This run uses the IHP SG13G2 PDK with a modified .lib file. The gates' delay, capacitance and power values were changed, so the results differ from those of the original IHP SG13G2. The other PDK files (.lef, .gds, wire RC) are unchanged.

**src/rtl/fifo_128to16_unpacker.sv**
```systemverilog
`default_nettype none
// ============================================================================
// Module   : fifo_128to16_unpacker
// Purpose  : Read-side width downsizer. Pulls IN_WIDTH-bit words from a
//            non-FWFT FIFO read port and emits them as an OUT_WIDTH-bit
//            valid/ready stream (IN_WIDTH/OUT_WIDTH beats per word). It also
//            counts beats per line, flags the last beat of each line, and
//            counts cycles starved of data in the middle of a line.
// Ports    : clk           - FIFO read clock and stream clock
//            tb_rst        - asynchronous active-high reset
//            fifo_rd_en    - FIFO read strobe (combinational)
//            fifo_rd_data  - FIFO word, valid the cycle after fifo_rd_en
//            fifo_rd_empty - FIFO empty flag
//            m_data        - output beat
//            m_valid       - output beat valid
//            m_ready       - downstream accept
//            m_last        - last beat of the current line
//            underrun_cnt  - saturating count of mid-line starved cycles
// Revision : 1.0 - initial release
// ============================================================================
module fifo_128to16_unpacker #(
   parameter int IN_WIDTH   = 128,
   parameter int OUT_WIDTH  = 16,
   parameter int LSB_FIRST  = 1,
   parameter int LINE_BEATS = 1024,
   parameter int CNT_W      = 10
) (
   input  logic                 clk,
   input  logic                 tb_rst,
   output logic                 fifo_rd_en,
   input  logic [IN_WIDTH-1:0]  fifo_rd_data,
   input  logic                 fifo_rd_empty,
   output logic [OUT_WIDTH-1:0] m_data,
   output logic                 m_valid,
   input  logic                 m_ready,
   output logic                 m_last,
   output logic [7:0]           underrun_cnt
);

   localparam int                c_lanes     = IN_WIDTH / OUT_WIDTH;
   localparam int                c_lane_w    = (c_lanes > 1) ? $clog2(c_lanes) : 1;
   localparam logic [c_lane_w-1:0] c_last_lane = c_lane_w'(c_lanes - 1);
   localparam logic [CNT_W-1:0]  c_last_beat = CNT_W'(LINE_BEATS - 1);

   // Shift buffer (word being emitted), next buffer, and read-in-flight flag
   logic [IN_WIDTH-1:0]  r_sb_data;
   logic                 r_sb_v;
   logic [c_lane_w-1:0]  r_lane;
   logic [IN_WIDTH-1:0]  r_nb_data;
   logic                 r_nb_v;
   logic                 r_inflight;
   logic [CNT_W-1:0]     r_cnt;
   logic [7:0]           r_underrun;

   logic                 w_hs;
   logic                 w_release;
   logic                 w_sb_free;
   logic [1:0]           w_occ;
   logic [OUT_WIDTH-1:0] w_lanes [c_lanes];

   assign w_hs      = r_sb_v && m_ready;
   assign w_release = w_hs && (r_lane == c_last_lane);
   assign w_sb_free = !r_sb_v || w_release;

   // Words held or in flight after this edge; a shift buffer that hands off
   // its last lane this cycle already counts as free so reads never bubble.
   assign w_occ = {1'b0, r_sb_v & ~w_release} + {1'b0, r_nb_v} + {1'b0, r_inflight};

   assign fifo_rd_en = !tb_rst && !fifo_rd_empty && (w_occ < 2'd2);

   // Lane k is the k-th beat sent, so the beat order follows LSB_FIRST
   for (genvar i = 0; i < c_lanes; i++) begin : g_lane
      if (LSB_FIRST != 0) begin : g_lsb
         assign w_lanes[i] = r_sb_data[i*OUT_WIDTH +: OUT_WIDTH];
      end else begin : g_msb
         assign w_lanes[i] = r_sb_data[(c_lanes-1-i)*OUT_WIDTH +: OUT_WIDTH];
      end
   end

   assign m_data       = w_lanes[r_lane];
   assign m_valid      = r_sb_v;
   assign m_last       = r_sb_v && (r_cnt == c_last_beat);
   assign underrun_cnt = r_underrun;

   // Word buffers: NB advances into SB on the edge SB releases its last lane;
   // a returning FIFO word fills whichever slot is free after that move.
   always_ff @(posedge clk or posedge tb_rst) begin
      if (tb_rst) begin
         r_sb_data  <= '0;
         r_sb_v     <= 1'b0;
         r_nb_data  <= '0;
         r_nb_v     <= 1'b0;
         r_inflight <= 1'b0;
      end else begin
         r_inflight <= fifo_rd_en;
         if (w_sb_free) begin
            if (r_nb_v) begin
               r_sb_data <= r_nb_data;
               r_sb_v    <= 1'b1;
               r_nb_v    <= r_inflight;
               if (r_inflight) begin
                  r_nb_data <= fifo_rd_data;
               end
            end else if (r_inflight) begin
               r_sb_data <= fifo_rd_data;
               r_sb_v    <= 1'b1;
            end else begin
               r_sb_v    <= 1'b0;
            end
         end else if (r_inflight) begin
            r_nb_data <= fifo_rd_data;
            r_nb_v    <= 1'b1;
         end
      end
   end

   // Lane index, beat-in-line counter and starvation counter
   always_ff @(posedge clk or posedge tb_rst) begin
      if (tb_rst) begin
         r_lane     <= '0;
         r_cnt      <= '0;
         r_underrun <= '0;
      end else begin
         if (w_hs) begin
            r_lane <= w_release ? '0 : r_lane + 1'b1;
            r_cnt  <= (r_cnt == c_last_beat) ? '0 : r_cnt + 1'b1;
         end
         // Idle between lines (count at zero) is not starvation
         if ((r_cnt != '0) && !r_sb_v && (r_underrun != 8'hFF)) begin
            r_underrun <= r_underrun + 8'd1;
         end
      end
   end

endmodule
`default_nettype wire

```
**config.mk**
```make
export PLATFORM = ihp-sg13g2
export DESIGN_NAME = fifo_128to16_unpacker
export DESIGN_NICKNAME = d
export VERILOG_FILES = /design/src/rtl/fifo_128to16_unpacker.sv
export SDC_FILE = /design/constraint.sdc
export NUM_CORES = 1
export LEC_CHECK = 0
export BUFFER_PORTS_ARGS = -buffer_cell sg13g2_buf_4
export CAP_MARGIN = 15
export CORE_MARGIN = 17
export CORE_UTILIZATION = 45
export DETAILED_ROUTE_END_ITERATION = 7
export GPL_ROUTABILITY_DRIVEN = 0
export HOLD_SLACK_MARGIN = 0.03
export LIB_FILES = /design/modified/sg13g2_stdcell_typ_1p20V_25C.lib
export PLACE_DENSITY_LB_ADDON = 0.08
export SETUP_SLACK_MARGIN = 0.2
export SLEW_MARGIN = 25
export SYNTH_ARGS = -nofsm -noshare
export SYNTH_HDL_FRONTEND = slang
export SYNTH_SLANG_ARGS = --single-unit
export TNS_END_PERCENT = 20
```
**constraint.sdc**
```tcl
create_clock -name clk -period 8.9 [get_ports clk]
set_input_delay 1.335 -clock clk [delete_from_list [all_inputs] [get_ports clk]]
set_output_delay 1.335 -clock clk [all_outputs]
set_load 0.01 [all_outputs]
```
**ihp-sg13g2_excerpts/config.mk**
```make
# From ihp-sg13g2/config.mk (excerpt)
# A value set with ?= is a default, which the design's own settings replace.
export DONT_USE_CELLS += \
sg13g2_lgcp_1 \
sg13g2_sighold \
sg13g2_slgcp_1 \
sg13g2_dfrbp_2
export MIN_ROUTING_LAYER    ?= Metal2
export MAX_ROUTING_LAYER    ?= Metal5
```
**ihp-sg13g2_excerpts/tech.lef**
```lef
# From ihp-sg13g2/lef/sg13g2_tech.lef (excerpt)
LAYER Metal1
  TYPE ROUTING ;
  DIRECTION HORIZONTAL ;
  PITCH 0.42 ;
  WIDTH 0.16 ;
END Metal1
LAYER Metal2
  TYPE ROUTING ;
  DIRECTION VERTICAL ;
  PITCH 0.48 ;
  WIDTH 0.20 ;
END Metal2
LAYER Metal3
  TYPE ROUTING ;
  DIRECTION HORIZONTAL ;
  PITCH 0.42 ;
  WIDTH 0.20 ;
END Metal3
LAYER Metal4
  TYPE ROUTING ;
  DIRECTION VERTICAL ;
  PITCH 0.48 ;
  WIDTH 0.20 ;
END Metal4
LAYER Metal5
  TYPE ROUTING ;
  DIRECTION HORIZONTAL ;
  PITCH 0.42 ;
  WIDTH 0.20 ;
END Metal5
# From ihp-sg13g2/lef/sg13g2_stdcell.lef (excerpt)
SITE CoreSite
  CLASS CORE ;
  SIZE 0.48 BY 3.78 ;
END CoreSite
```
**ihp-sg13g2_excerpts/setRC.tcl**
```tcl
# From ihp-sg13g2/setRC.tcl (excerpt)
# kohm/um and pF/um, for estimates until the routed wires are extracted.
set_layer_rc -layer Metal2 -resistance 2.53519E-03 -capacitance 1.69121E-04
set_layer_rc -layer Metal3 -resistance 1.54329E-03 -capacitance 1.82832E-04
set_layer_rc -layer Metal4 -resistance 6.31424E-04 -capacitance 1.66454E-04
set_layer_rc -layer Metal5 -resistance 6.84051E-04 -capacitance 8.57431E-05
set_wire_rc -signal -resistance 2.07259E-03 -capacitance 1.73072E-04
set_wire_rc -clock -resistance 2.48603E-03 -capacitance 1.44812E-04
```
**ihp-sg13g2_excerpts/modified/cells.lib**
```liberty
/* Modified .lib (not the original IHP SG13G2 values) */
/* An excerpt, not the whole library; the values are the modified ones that the flow read. It holds,
   for a selection of cell families, the type with the most total area after synthesis (run 1). It
   also covers part of the worst setup path after synthesis (run 1). Some of that path's arcs have
   their delay table, with only the index points near the path's slews and loads. The other tables
   are samples, cut to their first index points. Everything else is left out. */
/* /design/modified/sg13g2_stdcell_typ_1p20V_25C.lib (modified) */
library (sg13g2_stdcell_typ_1p20V_25C) {
  delay_model : table_lookup;
  capacitive_load_unit (1,pf);
  leakage_power_unit : "1pW";
  time_unit : "1ns";
  voltage_unit : "1V";
  input_threshold_pct_fall : 50;
  input_threshold_pct_rise : 50;
  nom_voltage : 1.2;
  output_threshold_pct_fall : 50;
  output_threshold_pct_rise : 50;
  slew_lower_threshold_pct_fall : 20;
  slew_lower_threshold_pct_rise : 20;
  slew_upper_threshold_pct_fall : 80;
  slew_upper_threshold_pct_rise : 80;
  power_lut_template (POWER_7x7ds1) {
    variable_1 : input_transition_time;
    variable_2 : total_output_net_capacitance;
  }
  lu_table_template (TIMING_DELAY_7x7ds1) {
    variable_1 : input_net_transition;
    variable_2 : total_output_net_capacitance;
  }
  power_lut_template (passive_POWER_7x1ds1) {
    variable_1 : input_transition_time;
  }
  cell (sg13g2_a21oi_1) {
    area : 9.072;
    cell_leakage_power : 115.622;
    pin (Y) {
      direction : "output";
      function : "!((A1*A2)+B1)";
      timing () {
        related_pin : "A2";
        timing_sense : negative_unate;
        timing_type : combinational;
        cell_rise (TIMING_DELAY_7x7ds1) {
          index_1 ("0.0966, 0.174");
          index_2 ("0.001, 0.0234, 0.039");
          values ( \
            "0.138818, 0.366794, 0.517909", \
            "0.167227, 0.413285, 0.565854" \
          );
        }
      }
      internal_power () {
        related_pin : "B1";
        rise_power (POWER_7x7ds1) {
          index_1 ("0.0186, 0.0966, 0.174");
          index_2 ("0.001, 0.0234");
          values ( \
            "0.00156539, 0.00187772", \
            "0.0015239, 0.00170401", \
            "0.0016314, 0.00165057" \
          );
        }
      }
    }
    pin (A1) {
      direction : "input";
      capacitance : 0.00259197;
    }
    pin (A2) {
      direction : "input";
      capacitance : 0.00262256;
    }
    pin (B1) {
      direction : "input";
      capacitance : 0.00247533;
    }
  }
  cell (sg13g2_and2_1) {
    area : 9.072;
    cell_leakage_power : 110.088;
    pin (X) {
      direction : "output";
      function : "(A*B)";
      timing () {
        related_pin : "A";
        timing_sense : positive_unate;
        timing_type : combinational;
        cell_rise (TIMING_DELAY_7x7ds1) {
          index_1 ("0.0186, 0.0966, 0.174");
          index_2 ("0.001, 0.0234, 0.039");
          values ( \
            "0.0928165, 0.189115, 0.250299", \
            "0.137882, 0.235543, 0.296621", \
            "0.167455, 0.266273, 0.327667" \
          );
        }
      }
    }
    pin (A) {
      direction : "input";
      capacitance : 0.00277139;
    }
    pin (B) {
      direction : "input";
      capacitance : 0.00276437;
    }
  }
  cell (sg13g2_buf_8) {
    area : 23.5872;
    cell_leakage_power : 457.175;
    pin (X) {
      direction : "output";
      function : "A";
      timing () {
        related_pin : "A";
        timing_sense : positive_unate;
        timing_type : combinational;
        cell_rise (TIMING_DELAY_7x7ds1) {
          index_1 ("0.0186, 0.0966, 0.174");
          index_2 ("0.001, 0.1872");
          values ( \
            "0.0933036, 0.214947", \
            "0.156443, 0.280051", \
            "0.197521, 0.324408" \
          );
        }
      }
    }
    pin (A) {
      direction : "input";
      capacitance : 0.00702394;
    }
  }
  cell (sg13g2_dfrbpq_1) {
    area : 48.9888;
    cell_leakage_power : 423.728;
    pin (Q) {
      direction : "output";
      function : "IQ";
      timing () {
        related_pin : "CLK";
        timing_sense : non_unate;
        timing_type : rising_edge;
        cell_rise (TIMING_DELAY_7x7ds1) {
          index_1 ("0.0186, 0.0966, 0.174");
          index_2 ("0.001, 0.0234");
          values ( \
            "0.215711, 0.305747", \
            "0.267559, 0.358389", \
            "0.302982, 0.393645" \
          );
        }
      }
    }
    pin (CLK) {
      direction : "input";
      capacitance : 0.00332362;
      internal_power () {
        rise_power (passive_POWER_7x1ds1) {
          index_1 ("0.0186, 0.0966, 0.174");
          values ( \
            "0.0106049, 0.0102341, 0.0102594" \
          );
        }
      }
    }
    pin (D) {
      direction : "input";
      capacitance : 0.00170354;
    }
    pin (RESET_B) {
      direction : "input";
      capacitance : 0.00610399;
    }
    ff (IQ,IQN) {
      clear : "RESET_B'";
      clocked_on : "CLK";
      next_state : "D";
    }
  }
  cell (sg13g2_inv_1) {
    area : 5.4432;
    cell_leakage_power : 61.1131;
    pin (Y) {
      direction : "output";
      function : "!(A)";
      timing () {
        related_pin : "A";
        timing_sense : negative_unate;
        timing_type : combinational;
        cell_rise (TIMING_DELAY_7x7ds1) {
          index_1 ("0.0186, 0.0966, 0.174");
          index_2 ("0.001, 0.0234, 0.039");
          values ( \
            "0.0197421, 0.081501, 0.123012", \
            "0.0382401, 0.122284, 0.165448", \
            "0.0474809, 0.154589, 0.202788" \
          );
        }
      }
    }
    pin (A) {
      direction : "input";
      capacitance : 0.00226529;
    }
  }
  cell (sg13g2_mux2_1) {
    area : 18.144;
    cell_leakage_power : 268.51;
    pin (X) {
      direction : "output";
      function : "(!S*A0)+(S*A1)";
      timing () {
        related_pin : "A0";
        timing_sense : positive_unate;
        timing_type : combinational;
        cell_rise (TIMING_DELAY_7x7ds1) {
          index_1 ("0.0186, 0.0966");
          index_2 ("0.001, 0.0234, 0.039");
          values ( \
            "0.100314, 0.189982, 0.246345", \
            "0.145406, 0.235497, 0.291982" \
          );
        }
      }
      internal_power () {
        related_pin : "S";
        rise_power (POWER_7x7ds1) {
          index_1 ("0.0186, 0.0966");
          index_2 ("0.001, 0.0234, 0.039");
          values ( \
            "0.0087137, 0.00907908, 0.00910548", \
            "0.00862601, 0.00897286, 0.00902892" \
          );
        }
      }
    }
    pin (A0) {
      direction : "input";
      capacitance : 0.00261372;
    }
    pin (A1) {
      direction : "input";
      capacitance : 0.00271153;
    }
    pin (S) {
      direction : "input";
      capacitance : 0.00474729;
    }
  }
  cell (sg13g2_nand4_1) {
    area : 10.8864;
    cell_leakage_power : 88.8246;
    pin (Y) {
      direction : "output";
      function : "!(A*B*C*D)";
      timing () {
        related_pin : "D";
        timing_sense : negative_unate;
        timing_type : combinational;
        cell_fall (TIMING_DELAY_7x7ds1) {
          index_1 ("0.0186, 0.0966");
          index_2 ("0.001, 0.0234");
          values ( \
            "0.079638, 0.250454", \
            "0.104442, 0.278386" \
          );
        }
      }
    }
    pin (A) {
      direction : "input";
      capacitance : 0.00267006;
    }
    pin (B) {
      direction : "input";
      capacitance : 0.00279962;
    }
    pin (C) {
      direction : "input";
      capacitance : 0.00281704;
    }
    pin (D) {
      direction : "input";
      capacitance : 0.00278939;
    }
  }
  cell (sg13g2_nor2_1) {
    area : 7.2576;
    cell_leakage_power : 106.142;
    pin (Y) {
      direction : "output";
      function : "!(A+B)";
    }
    pin (A) {
      direction : "input";
      capacitance : 0.00291905;
    }
    pin (B) {
      direction : "input";
      capacitance : 0.0028023;
    }
  }
  cell (sg13g2_nor3_1) {
    area : 9.072;
    pin (Y) {
      direction : "output";
      function : "!(A+B+C)";
      timing () {
        related_pin : "C";
        timing_sense : negative_unate;
        timing_type : combinational;
        cell_rise (TIMING_DELAY_7x7ds1) {
          index_1 ("0.0186, 0.0966");
          index_2 ("0.001, 0.0234");
          values ( \
            "0.100595, 0.468302", \
            "0.146268, 0.522136" \
          );
        }
      }
    }
    pin (A) {
      direction : "input";
      capacitance : 0.00289054;
    }
    pin (B) {
      direction : "input";
      capacitance : 0.00290137;
    }
    pin (C) {
      direction : "input";
      capacitance : 0.00278281;
    }
  }
  cell (sg13g2_o21ai_1) {
    area : 9.072;
    cell_leakage_power : 103.845;
    pin (Y) {
      direction : "output";
      function : "!((A1+A2)*B1)";
      timing () {
        related_pin : "A2";
        timing_sense : negative_unate;
        timing_type : combinational;
        cell_fall (TIMING_DELAY_7x7ds1) {
          index_1 ("0.0966, 0.174");
          index_2 ("0.001, 0.0234");
          values ( \
            "0.0894688, 0.2413", \
            "0.107638, 0.282642" \
          );
        }
      }
    }
    pin (A1) {
      direction : "input";
      capacitance : 0.00374242;
    }
    pin (A2) {
      direction : "input";
      capacitance : 0.00370807;
    }
    pin (B1) {
      direction : "input";
      capacitance : 0.00356269;
    }
  }
  cell (sg13g2_xnor2_1) {
    area : 14.5152;
    cell_leakage_power : 186.976;
    pin (Y) {
      direction : "output";
      function : "!(A^B)";
      timing () {
        related_pin : "A";
        timing_sense : non_unate;
        timing_type : combinational;
        cell_rise (TIMING_DELAY_7x7ds1) {
          index_1 ("0.0186, 0.0966");
          index_2 ("0.001, 0.0234, 0.039");
          values ( \
            "0.0854019, 0.292672, 0.433865", \
            "0.128642, 0.343175, 0.48494" \
          );
        }
      }
    }
    pin (A) {
      direction : "input";
      capacitance : 0.00584666;
    }
    pin (B) {
      direction : "input";
      capacitance : 0.00529184;
    }
  }
}
```
Results with the modified .lib:
# ---- Yosys cells after proc, flatten, opt, wreduce, memory -nomap -nowiden
# Index checks and enable logic that the tools add are counted.
dict set report op_classes {
  n_addsub 5
  magnitude_cmp 2
  n_eq_ne 4
  n_mux 15
  n_bitwise 3
  n_reduce_logical 15
}
# operator n
set op_table {}
lappend op_table {{128-bit 2-to-1 mux} 5}
lappend op_table {{16-bit binary-select mux with 3-bit select} 1}
lappend op_table {{16-bit 2-to-1 mux} 2}
lappend op_table {{10-bit by 1-bit adder with 10-bit output (second input constant)} 1}
lappend op_table {{10-bit equality test (second input constant)} 1}
lappend op_table {{10-bit 2-to-1 mux} 1}
lappend op_table {{10-bit nonzero test} 1}
lappend op_table {{8-bit by 1-bit adder with 8-bit output (second input constant)} 1}
lappend op_table {{8-bit inequality test (second input constant)} 1}
lappend op_table {{1-bit logical AND} 7}
lappend op_table {{1-bit 2-to-1 mux} 5}
lappend op_table {{4-bit >= comparator (second input constant)} 1}
lappend op_table {{3-bit inverter with 4-bit output} 1}
lappend op_table {{2-bit nonzero test} 2}
lappend op_table {{3-bit by 1-bit adder with 3-bit output (second input constant)} 1}
lappend op_table {{3-bit equality test (second input constant)} 1}
lappend op_table {{1-bit logical NOT} 3}
lappend op_table {{3-bit 2-to-1 mux} 1}
lappend op_table {{1-bit by 1-bit adder with 2-bit output} 1}
lappend op_table {{2-bit by 1-bit adder with 2-bit output} 1}
lappend op_table {{2-bit less-than comparator (second input constant)} 1}
lappend op_table {{2-bit inequality test (second input constant)} 1}
lappend op_table {{2-bit AND reduction} 1}
lappend op_table {{1-bit AND} 1}
lappend op_table {{2 further kinds} 2}
dict set report word_totals {
  register_bits 280
  inputBits 132
  out_inout_bits 27
  word_cells 52
}

# ---- Depth between registers and ports, before layout
# Gate-level depths: netlist (run 1).
dict set report logic_depth {
  depth_word 8
  ltp_mapped 8
  mapped_depth_nobuf 4
}

# ---- Least setup slack after synthesis (run 1)
# No wires, ideal clock.
dict set report synth_timing {
  kind {input -> output}
  from {in m_ready}
  to {out fifo_rd_en}
  arrival_ps 2205
  slack_ps 5360
  path_stages 5
  path_buffers 1
  path_cell_list {buf_8 nand4_1 a21oi_1 o21ai_1 nor3_1}
}
dict set report synth_via {
  elab_chain_cells 8
}
# item line
set synth_rtl {}
lappend synth_rtl {{start: declaration} 35} ;# input logic m_ready,
lappend synth_rtl {{1-bit logical AND} 61} ;# assign w_hs = r_sb_v && m_ready;
lappend synth_rtl {{1-bit logical AND} 62} ;# assign w_release = w_hs && (r_lane == c_last_lane);
lappend synth_rtl {{1-bit inverter} 67} ;# assign w_occ = {1'b0, r_sb_v & ~w_release} + {1'b0, r_nb_v} + {1'b0, r_inflight};
lappend synth_rtl {{1-bit AND} 67}
lappend synth_rtl {{1-bit by 1-bit adder with 2-bit output} 67}
lappend synth_rtl {{2-bit by 1-bit adder with 2-bit output} 67}
lappend synth_rtl {{2-bit less-than comparator} 69} ;# assign fifo_rd_en = !tb_rst && !fifo_rd_empty && (w_occ < 2'd2);
lappend synth_rtl {{1-bit logical AND} 69}
lappend synth_rtl {{end: declaration} 30} ;# output logic fifo_rd_en,
# Every way passes these cells.

# ---- Final worst setup path (run 1)
dict set report layout_timing {
  from {reg r_lane[0]}
  to {out m_data[11]}
}
dict set report layout_via {
  elab_chain_cells 4
}
# item line
set layout_rtl {}
lappend layout_rtl {{start: declaration} 48} ;# logic [c_lane_w-1:0] r_lane;
lappend layout_rtl {{start signal: assignment} 125} ;# r_lane <= w_release ? '0 : r_lane + 1'b1;
lappend layout_rtl {{3-bit inverter with 4-bit output (not written as such)} 80} ;# assign m_data = w_lanes[r_lane];
lappend layout_rtl {{16-bit binary-select mux with 3-bit select} 80}
lappend layout_rtl {{16-bit 2-to-1 mux (not written as such) (2 in a row)} 80}
lappend layout_rtl {{end: declaration} 33} ;# output logic [OUT_WIDTH-1:0] m_data,
# Every way passes these cells. The select of a mux whose other input is x is not followed.

# ---- Use of the excerpt's cells after synthesis (run 1)
# lib_cell n total_area_um2
set synth_cell_usage {}
lappend synth_cell_usage {dfrbpq_1 280 13716.9}
lappend synth_cell_usage {mux2_1 145 2630.9}
lappend synth_cell_usage {a21oi_1 259 2349.6}
lappend synth_cell_usage {and2_1 130 1179.4}
lappend synth_cell_usage {nor2_1 131 950.7}
lappend synth_cell_usage {buf_8 29 684.0}
lappend synth_cell_usage {xnor2_1 17 246.8}
lappend synth_cell_usage {nand4_1 9 98.0}
lappend synth_cell_usage {nor3_1 3 27.2}
lappend synth_cell_usage {o21ai_1 2 18.1}
lappend synth_cell_usage {inv_1 3 16.3}
lappend synth_cell_usage {{other types (13)} 118 2418.6}
lappend synth_cell_usage {{all cells} 1126 24336.5}

# ---- Cell delays on the worst setup path before layout (run 1)
# No wires, ideal clock.
dict set report synth_launch {
  kind {input -> output}
  port_arrival_ns 1.3350
}
# lib_cell pins edge_in_out in_slew_ns load_cap_pF cell_delay_ns out_arrival_ns
set synth_arcs {}
lappend synth_arcs {buf_8 {A -> X} {rise -> rise} 0.0000 0.0173 0.0888 1.4238}
lappend synth_arcs {nand4_1 {D -> Y} {rise -> fall} 0.0356 0.0105 0.1580 1.5818}
lappend synth_arcs {a21oi_1 {A2 -> Y} {fall -> rise} 0.1485 0.0039 0.1891 1.7709}
lappend synth_arcs {o21ai_1 {A2 -> Y} {rise -> fall} 0.1197 0.0044 0.1192 1.8901}
lappend synth_arcs {nor3_1 {C -> Y} {fall -> rise} 0.0789 0.0117 0.3144 2.2045}
dict set report synth_capture {
  arrival_ns 2.2045
  required_ns 7.5650
  slack_ns 5.3605
}

Results with the modified .lib:
==> impl_metrics.json, run 1 <==
{
  "initial_utilization_pct": 45.5,
  "multi_input_area_sq_um": 8960,
  "netlist_instances": 1126,
  "wire_per_inst_um": 35.8,
  "h-tree-depth": 3,
  "wl_metal2_mm": 24.1,
  "route.metal3.wl_mm": 25.8,
  "worstSetupEndpointType": "output pin",
  "synth.distinct_cells": 24,
  "first_pass_iters": 4,
  "nFillCells": 2848,
  "crit_arrival_ns": 3.92,
  "fin_crit_sh_pct": 59.0,
  "io_buffers": 158,
  "setup_viol": 0,
  "track_usage_pct": 9.26,
  "maxCapViolCount": 0,
  "fin_skew_ns": 0.0162,
  "synth_warnings": 1,
  "cts_buffers": 44,
  "path_buf_inv": 5,
  "path_cells": "buf_1 > buf_1 > buf_1 > buf_1 > mux4_1 > mux2_1 > buf_4",
  "rsz0062_at_grt": "false",
  "ys_seq_area_share_pct": 56.4,
  "nets": 1535,
  "netlist_top_cells_count": "dfrbpq_1, a21oi_1, mux2_1",
  "coreArea_sq_um": 53500,
  "syn_area_sq_um": 24300,
  "wl_metal4_um": 338,
  "area_delta_synth_final_pct": 15.9,
  "fmaxAchievable_mhz": 190,
  "dpl.hpwl_mm": 40.6,
  "drv_slew": 0,
  "tns_ns": 0,
  "cts_buffer_depth": 3,
  "drt_iter0_markers": 366,
  "synth_seq_cells": 280,
  "seq_area_sq_um": 13700,
  "cpMaxStageDelayCell": "buf_1",
  "tritoncts": "built",
  "outcome": "finished, final reports clean",
  "powerDensity_nw_per_um2": 179,
  "crit_required_ns": 7.57,
  "num_io_pins": 159,
  "worst_slew_pin_slew_ns": 0.611,
  "grt_max_degree": 9,
  "clkTransAtPathRegs_ns": 0.05,
  "grt_pass1_vias": 9849,
  "critical_path_class": "reg -> out",
  "hold_ws_ns": 0.442,
  "yosys.area.top_type_share_pct": 56.4,
  "path_common_cell": "buf_1",
  "synth_area_leaders": "dfrbpq_1, mux2_1, a21oi_1, mux4_1, and2_1",
  "crit_path_max_fanout": 8,
  "cp_top_family": "buffers and inverters",
  "cts_resized": 0,
  "routed_wl_mm": 50.3,
  "grt-ovfl-total": 0,
  "syn_nets": 1258,
  "ant_nets": 0,
  "hold_viol_final": 0,
  "drcViolationCount": 0,
  "drive_above_1_share_pct": 14.7,
  "vias": 8852,
  "maxSlewHeadroom_pct": 75.7,
  "rows": 61,
  "tapCellCount": 0,
  "cts_root_buffer": "buf_8",
  "yosysMostFrequentCell": "dfrbpq_1",
  "postCtsSetupRepairBufs": 0,
  "p_leak_nw": 1970,
  "min_period_ns": 5.25,
  "via_per_inst": 6.30,
  "crit_path_start_kind": "register",
  "die_y_um": 267,
  "cts.sinks": 280,
  "diodes": 0,
  "synth_top_area_cell": "dfrbpq_1",
  "worstSkewPairLatency_ns": 0.55,
  "synth_flop_cell": "dfrbpq_1",
  "avgSynthCellArea_sq_um": 21.6,
  "die_x_um": 267,
  "grt_pass1_wl_mm": 75.6,
  "die_area_sq_um": 71100,
  "vdd_drop_max_v": 0.00226,
  "slowest_delay_ns": 0.69,
  "antenna_found_initial": 0,
  "drv_fanout": 0,
  "hp-class": "reg -> reg",
  "cts_hold_buf": 0
}
==> metal layers <==
metal / vias up / global-route usage [%] / share of wire [%]
Metal3: 51 / 17.0 / 51
Metal4: 0 / 0 / 0.67
Metal2: 4049 / 20.3 / 48
Metal1: 4752 / - / -
Metal5: - / 0 / 0
==> cells in the final DEF, fill, tap and decap left out, drive strengths merged, types with 3 or more instances in the layout <==
master and instances:
a21oi 259, and2 130, buf 371, dfrbpq 280, inv 3, mux2 145
mux4 32, nand2 4, nand3 10, nand4 9, nor2 131, nor3 3
xnor2 17
==> logic make-up after synthesis <==
family	after synthesis	share of synthesized area (%)
AOI/OAI and AO/OA	262	9.78
xor gates and xnor gates	19	1.13
buffers and inverters	94	6.82
DFF	280	56.4
muxes	177	15.8
and+or+nand+nor	294	10.1
==> per-stage QoR <==
| step | setup slack (ns) | power (mW) | util [%] | area [sq um] | std cells |
|---|---|---|---|---|---|
| 3_5_place_dp | 4.23 | 4.12 | 49.0 | 26200 | 1357 |
| 5_1_grt | 3.42 | 5.31 | 52.8 | 28200 | 1406 |
| 4_1_cts | 3.62 | 5.07 | 52.8 | 28200 | 1406 |
| 2_1_floorplan | 1.51 | 3.66 | - | 24300 | 1126 |
| 6_report | 3.65 | 5.04 | 52.8 | 28200 | 1406 |
| 3_3_place_gp | 4.24 | 4.11 | 49.0 | 26200 | 1357 |
==> registers in the layout (all words and copies together), names as in the netlist <==
name          cells
r_nb_data       128
r_sb_data       128
r_cnt            10
underrun_cnt      8
r_lane            3
m_valid           1
r_inflight        1
r_nb_v            1
==> cell type report <==
type,count,area share (%)
Sequential cell,280,48.6
Multi-Input combinational cell,752,31.8
Timing Repair Buffer,322,12.4
Clock buffer,49,7.19
Inverter,3,0.0579
==> worst reg2reg max path, stage by stage (launching register included) <==
cell	delay, ns
dfrbpq_1	0.41
nand4_1	0.24
and2_1	0.20
o21ai_1	0.49
buf_1	0.49
buf_1	0.44
buf_1	0.47
buf_1	0.39
mux2_1	0.28
==> power breakdown <==
group / switching, mW / total [mW] / internal, mW
combinational: 0.694 / 1.39 / 0.699
sequential: 0.264 / 2.69 / 2.43
clock: 0.379 / 0.949 / 0.569
total: 1.34 / 5.04 / 3.70
==> path summary, 6_finish.rpt <==
kind                              start        endpoint  slack (ns)  cells after the start
max in group asynchronous        tb_rst   r_sb_data[53]        5.16                      8
min in group asynchronous        tb_rst  r_sb_data[109]        1.66                      3
max                           r_lane[0]      m_data[11]        3.65                      7
max reg2reg                   r_lane[2]   r_nb_data[90]        5.34                      8
min                        r_nb_data[9]    r_nb_data[9]        0.44                      1
min reg2reg                r_nb_data[9]    r_nb_data[9]        0.44                      1
Power figures use the tool's default switching activity.
==> inputs of run 2 (changes only) <==
==> constraint.sdc (replaced) <==
create_clock -name clk -period 5.2 [get_ports clk]
set_input_delay 0.78 -clock clk [delete_from_list [all_inputs] [get_ports clk]]
set_output_delay 0.78 -clock clk [all_outputs]
set_load 0.01 [all_outputs]
Results with the modified .lib:
==> run 2 against run 1 <==
Net effect:
- clock skew about the same
- total power up 72%
- flip-flop and latch count unchanged
- via count is 0.99% higher
- register-to-register slack lost 3.4 ns
- critical path depth fell by 1
- global-route usage is essentially flat
- worst hold slack hardly changed
- largest power group unchanged
- highest routed layer unchanged
==> impl_metrics.json, run 2 (synthesis gave the netlist of run 1 again) <==
{
  "outcome": "finished, final reports clean",
  "nets": 1546,
  "hold_viol_final": 0,
  "crit_required_ns": 4.42,
  "reg_top3": "r_nb_data x128, r_sb_data x128, r_cnt x10",
  "final_common_cell": "dfrbpq_1",
  "clkTransAtPathRegs_ns": 0.05,
  "tritoncts": "built",
  "cts_hold_buf": 0,
  "crit_path_start_kind": "register",
  "r2r_setup_slack_ns": 1.94,
  "critical_path_class": "reg -> out",
  "fmaxAchievable_mhz": 246,
  "cts_root_buffer": "buf_8",
  "vdd_drop_max_v": 0.00603,
  "wire_per_inst_um": 35.6,
  "worstSkewPairLatency_ns": 0.55,
  "drive_above_1_share_pct": 14.7,
  "cts_buffer_depth": 3,
  "worst_slew_pin_slew_ns": 1.03,
  "die_y_um": 267,
  "area_delta_synth_final_pct": 16.2,
  "fin_crit_sh_pct": 78.2,
  "diodes": 0,
  "dpl.hpwl_mm": 40.2,
  "vias": 8940,
  "crit_end": "m_data[1]",
  "powerDensity_nw_per_um2": 305,
  "die_area_sq_um": 71100,
  "grt-ovfl-total": 0,
  "tapCellCount": 0,
  "rows": 61,
  "maxCapViolCount": 0,
  "via_per_inst": 6.31,
  "fin_skew_ns": 0.0164,
  "postCtsSetupRepairBufs": 0,
  "crit_arrival_ns": 3.29,
  "ant_nets": 0,
  "power_mw": 8.64,
  "initial_utilization_pct": 45.5,
  "worstSetupEndpointType": "output pin",
  "tns_ns": 0,
  "io_buffers": 158,
  "maxSlewHeadroom_pct": 58.9,
  "antenna_found_initial": 0,
  "grt_pass1_wl_mm": 75.9,
  "h-tree-depth": 3,
  "nFillCells": 2830,
  "drt_iter0_markers": 334,
  "r2r_end": "r_nb_data[6]",
  "grt_pass1_vias": 10100,
  "drv_slew": 0,
  "crit_path_max_fanout": 7,
  "reg2reg_depth": 7,
  "coreArea_sq_um": 53500,
  "cp-startpoint": "r_lane[0]",
  "first_pass_iters": 4,
  "grt_max_degree": 9,
  "num_io_pins": 159,
  "track_usage_pct": 9.24,
  "hp-class": "reg -> reg",
  "p_leak_nw": 1970,
  "cts.sinks": 280,
  "rsz0062_at_grt": "false",
  "mostFrequentLayoutCells": "dfrbpq_1, a21oi_1, buf_1, buf_4, mux2_1",
  "rr_startpoint": "r_lane[1]",
  "cts_buffers": 44,
  "drv_fanout": 0,
  "cts_resized": 0,
  "die_x_um": 267,
  "min_period_ns": 4.07,
  "setup_viol": 0,
  "drcViolationCount": 0,
  "routed_wl_mm": 50.4
}
## run 2: cell types whose count changed in the layout (fill, tap and decap cells not counted)
cell   change
inv_1      -1
buf_2      +1
buf_1     +10
inv_2      +1
## run 2: critical path: stages (launching register included)
cell      delay (ns)
dfrbpq_1        0.35
buf_1           0.51
buf_1           0.56
buf_1           0.50
mux4_1          0.41
mux2_1          0.22
buf_4           0.19
## run 2: worst min path at each step
stage / from / end / slack (ns) / depth (start not counted)
final: r_nb_data[106] / r_nb_data[106] / 0.44 / 1
after global routing: fifo_rd_data[106] / r_nb_data[106] / 0.45 / 2
after CTS: r_nb_data[12] / r_nb_data[12] / 0.45 / 1
after detailed placement: r_nb_data[77] / r_nb_data[77] / 0.43 / 1
after global placement: r_nb_data[73] / r_nb_data[73] / 0.43 / 1
after floorplan: r_cnt[9] / r_cnt[9] / 0.40 / 1
## run 2: cell type report
type                       instances  area (sq um)  area share, %
sequential                       280         13700           48.5
multi-input combinational        752          8960           31.7
timing repair buffer             333          3570           12.6
clock buffer                      49          2030           7.16
inverter                           3          18.1         0.0641
## run 2: per-layer routing
layer / vias to the layer above / GRT usage (%) / wire, um / part of all wire (%)
Metal1: 4772 / - / - / -
Metal2: 4137 / 19.8 / 24000 / 48
Metal3: 31 / 17.3 / 26200 / 52
Metal4: 0 / 0 / 183 / 0.36
Metal5: - / 0 / 0 / 0
## run 2: where the power goes
| part | switching [mW] | internal [mW] | total, mW |
|---|---|---|---|
| Combinational | 1.21 | 1.20 | 2.41 |
| Clock | 0.660 | 0.974 | 1.64 |
| Sequential | 0.434 | 4.16 | 4.59 |
## run 2: per-stage QoR
stage	util (%)	setup slack [ns]	instance area, sq um	hold slack [ns]	std cells
4_1_cts	52.9	1.11	28300	0.446	1417
3_3_place_gp	49.1	1.51	26300	0.426	1368
3_5_place_dp	49.1	1.36	26300	0.428	1368
2_1_floorplan	-	1.21	24300	0.404	1126
6_report	52.9	1.13	28300	0.442	1417
5_1_grt	52.9	0.964	28300	0.451	1417
==> inputs of run 3 (changes only) <==
==> constraint.sdc (replaced) <==
create_clock -name clk -period 4.1 [get_ports clk]
set_input_delay 0.615 -clock clk [delete_from_list [all_inputs] [get_ports clk]]
set_output_delay 0.615 -clock clk [all_outputs]
set_load 0.01 [all_outputs]
Results with the modified .lib:
==> run 3 against run 2 <==
Net effect:
- sequential share of layout area hardly changed
- die area stayed put
- sequential power increased by 26%
- global-route usage fell by 0.10 points
- clock-buffer cell count is the same
- critical endpoint is now m_data[0]
==> impl_metrics.json, run 3 (synthesis gave the netlist of run 1 again) <==
{
  "ant_nets": 0,
  "wl_metal4_um": 156,
  "wl_metal2_mm": 23.7,
  "tapCellCount": 0,
  "worstSkewPairLatency_ns": 0.54,
  "worst_slew_pin_slew_ns": 0.634,
  "mostFrequentLayoutCells": "dfrbpq_1, a21oi_1, buf_1, buf_4, mux2_1",
  "area_delta_synth_final_pct": 16.3,
  "grt_pass1_vias": 10100,
  "cp_top_family": "buffers and inverters",
  "metal4_usage_pct": 0,
  "maxSlewHeadroom_pct": 74.7,
  "track_usage_pct": 9.14,
  "cts_buffers": 44,
  "reg_top3": "r_nb_data x128, r_sb_data x128, r_cnt x10",
  "maxCapViolCount": 0,
  "crit_path_start_kind": "register",
  "cts_hold_buf": 0,
  "diodes": 0,
  "cts_root_buffer": "buf_8",
  "crit_arrival_ns": 2.94,
  "min_period_ns": 3.56,
  "postPlaceCellArea_sq_um": 26300,
  "path_buf_inv": 3,
  "drv_slew": 0,
  "slowest_delay_ns": 0.60,
  "postCtsSetupRepairBufs": 0,
  "h-tree-depth": 3,
  "wire_per_inst_um": 35.1,
  "dpl.hpwl_mm": 39.5,
  "die_area_sq_um": 71100,
  "grt-ovfl-total": 0,
  "drcViolationCount": 0,
  "clkTransAtPathRegs_ns": 0.05,
  "setup_viol": 0,
  "nets": 1547,
  "final_common_cell": "dfrbpq_1",
  "p_leak_nw": 1960,
  "io_buffers": 158,
  "via_per_inst": 6.38,
  "worstSetupEndpointType": "output pin",
  "initial_utilization_pct": 45.5,
  "critical_path_class": "reg -> out",
  "path_cells": "buf_1 > buf_1 > mux4_1 > mux2_1 > buf_4",
  "cts.sinks": 280,
  "vias": 9053,
  "outcome": "finished, final reports clean",
  "hold_viol_final": 0,
  "antenna_found_initial": 0,
  "vdd_drop_max_v": 0.00745,
  "routed_wl_mm": 49.7,
  "path_common_cell": "buf_1",
  "tns_ns": 0,
  "rows": 61,
  "route.metal3.wl_mm": 25.9,
  "num_io_pins": 159,
  "drive_above_1_share_pct": 15.2,
  "grt_pass1_wl_mm": 75.0,
  "metal2_usage_pct": 19.7,
  "crit_path_max_fanout": 8,
  "rsz0062_at_grt": "false",
  "fmaxAchievable_mhz": 281,
  "die_x_um": 267,
  "drt_iter0_markers": 363,
  "coreArea_sq_um": 53500,
  "gr-usage-metal3_pct": 17.0,
  "drv_fanout": 0,
  "hold_ws_ns": 0.355,
  "cts_buffer_depth": 3,
  "cp-startpoint": "r_lane[0]",
  "die_y_um": 267,
  "final_cell_area_sq_um": 28300,
  "grt_max_degree": 9,
  "fin_skew_ns": 0.00717,
  "crit_required_ns": 3.48,
  "rr_startpoint": "r_nb_v",
  "tritoncts": "built",
  "busiest_layer": "Metal2",
  "first_pass_iters": 7,
  "powerDensity_nw_per_um2": 387,
  "fin_crit_sh_pct": 86.8,
  "cpMaxStageDelayCell": "buf_1",
  "cts_resized": 0,
  "hp-class": "in -> reg",
  "min_from": "fifo_rd_data[105]"
}
==> run 3: worst register-to-register path: stages, from the launching register on <==
cell	delay, ns
dfrbpq_1	0.38
buf_1	0.36
nor2_1	0.20
a21oi_1	0.41
buf_2	0.35
buf_1	0.29
buf_1	0.28
buf_1	0.28
nor2_1	0.13
a21oi_1	0.13
==> run 3: area by class of cell <==
| cell class | count | area, sq um |
|---|---|---|
| clock buffer | 49 | 2030 |
| timing repair buffer | 334 | 3590 |
| inverter | 3 | 18.1 |
| fill | 2820 | 25200 |
| multi-input combinational | 752 | 8960 |
| sequential | 280 | 13700 |
==> run 3: final timing paths <==
kind                                    to  slack (ns)  depth (start not counted)
max in group asynchronous    r_nb_data[29]        2.10                          5
hold / removal              r_nb_data[105]        0.36                          2
setup reg to reg             r_sb_data[84]        1.10                          9
setup / recovery                 m_data[0]        0.54                          5
min in group asynchronous  underrun_cnt[0]        0.69                          3
hold reg to reg                   r_cnt[6]        0.44                          1
==> run 3: routing by layer <==
metal   share of wire [%]  vias up
Metal1                  -     4763
Metal2                 48     4252
Metal3                 52       38
Metal4               0.31        0
Metal5                  0        -
==> run 3: stage by stage <==
step | instances | power, mW | utilization [%] | worst slack [ns]
finish | 1418 | 10.9 | 53.0 | 0.543
global placement | 1369 | 8.93 | 49.2 | 1.11
floorplan | 1126 | 7.89 | - | 0.278
detailed placement | 1369 | 8.95 | 49.2 | 1.07
global route | 1418 | 11.5 | 53.0 | 0.404
CTS | 1418 | 11.0 | 53.0 | 0.545
==> run 3: report_power, final <==
part	total [mW]	switching, mW	internal (mW)
clock	2.07	0.830	1.23
sequential	5.79	0.517	5.27
combinational	3.09	1.57	1.53
total	10.9	2.91	8.03
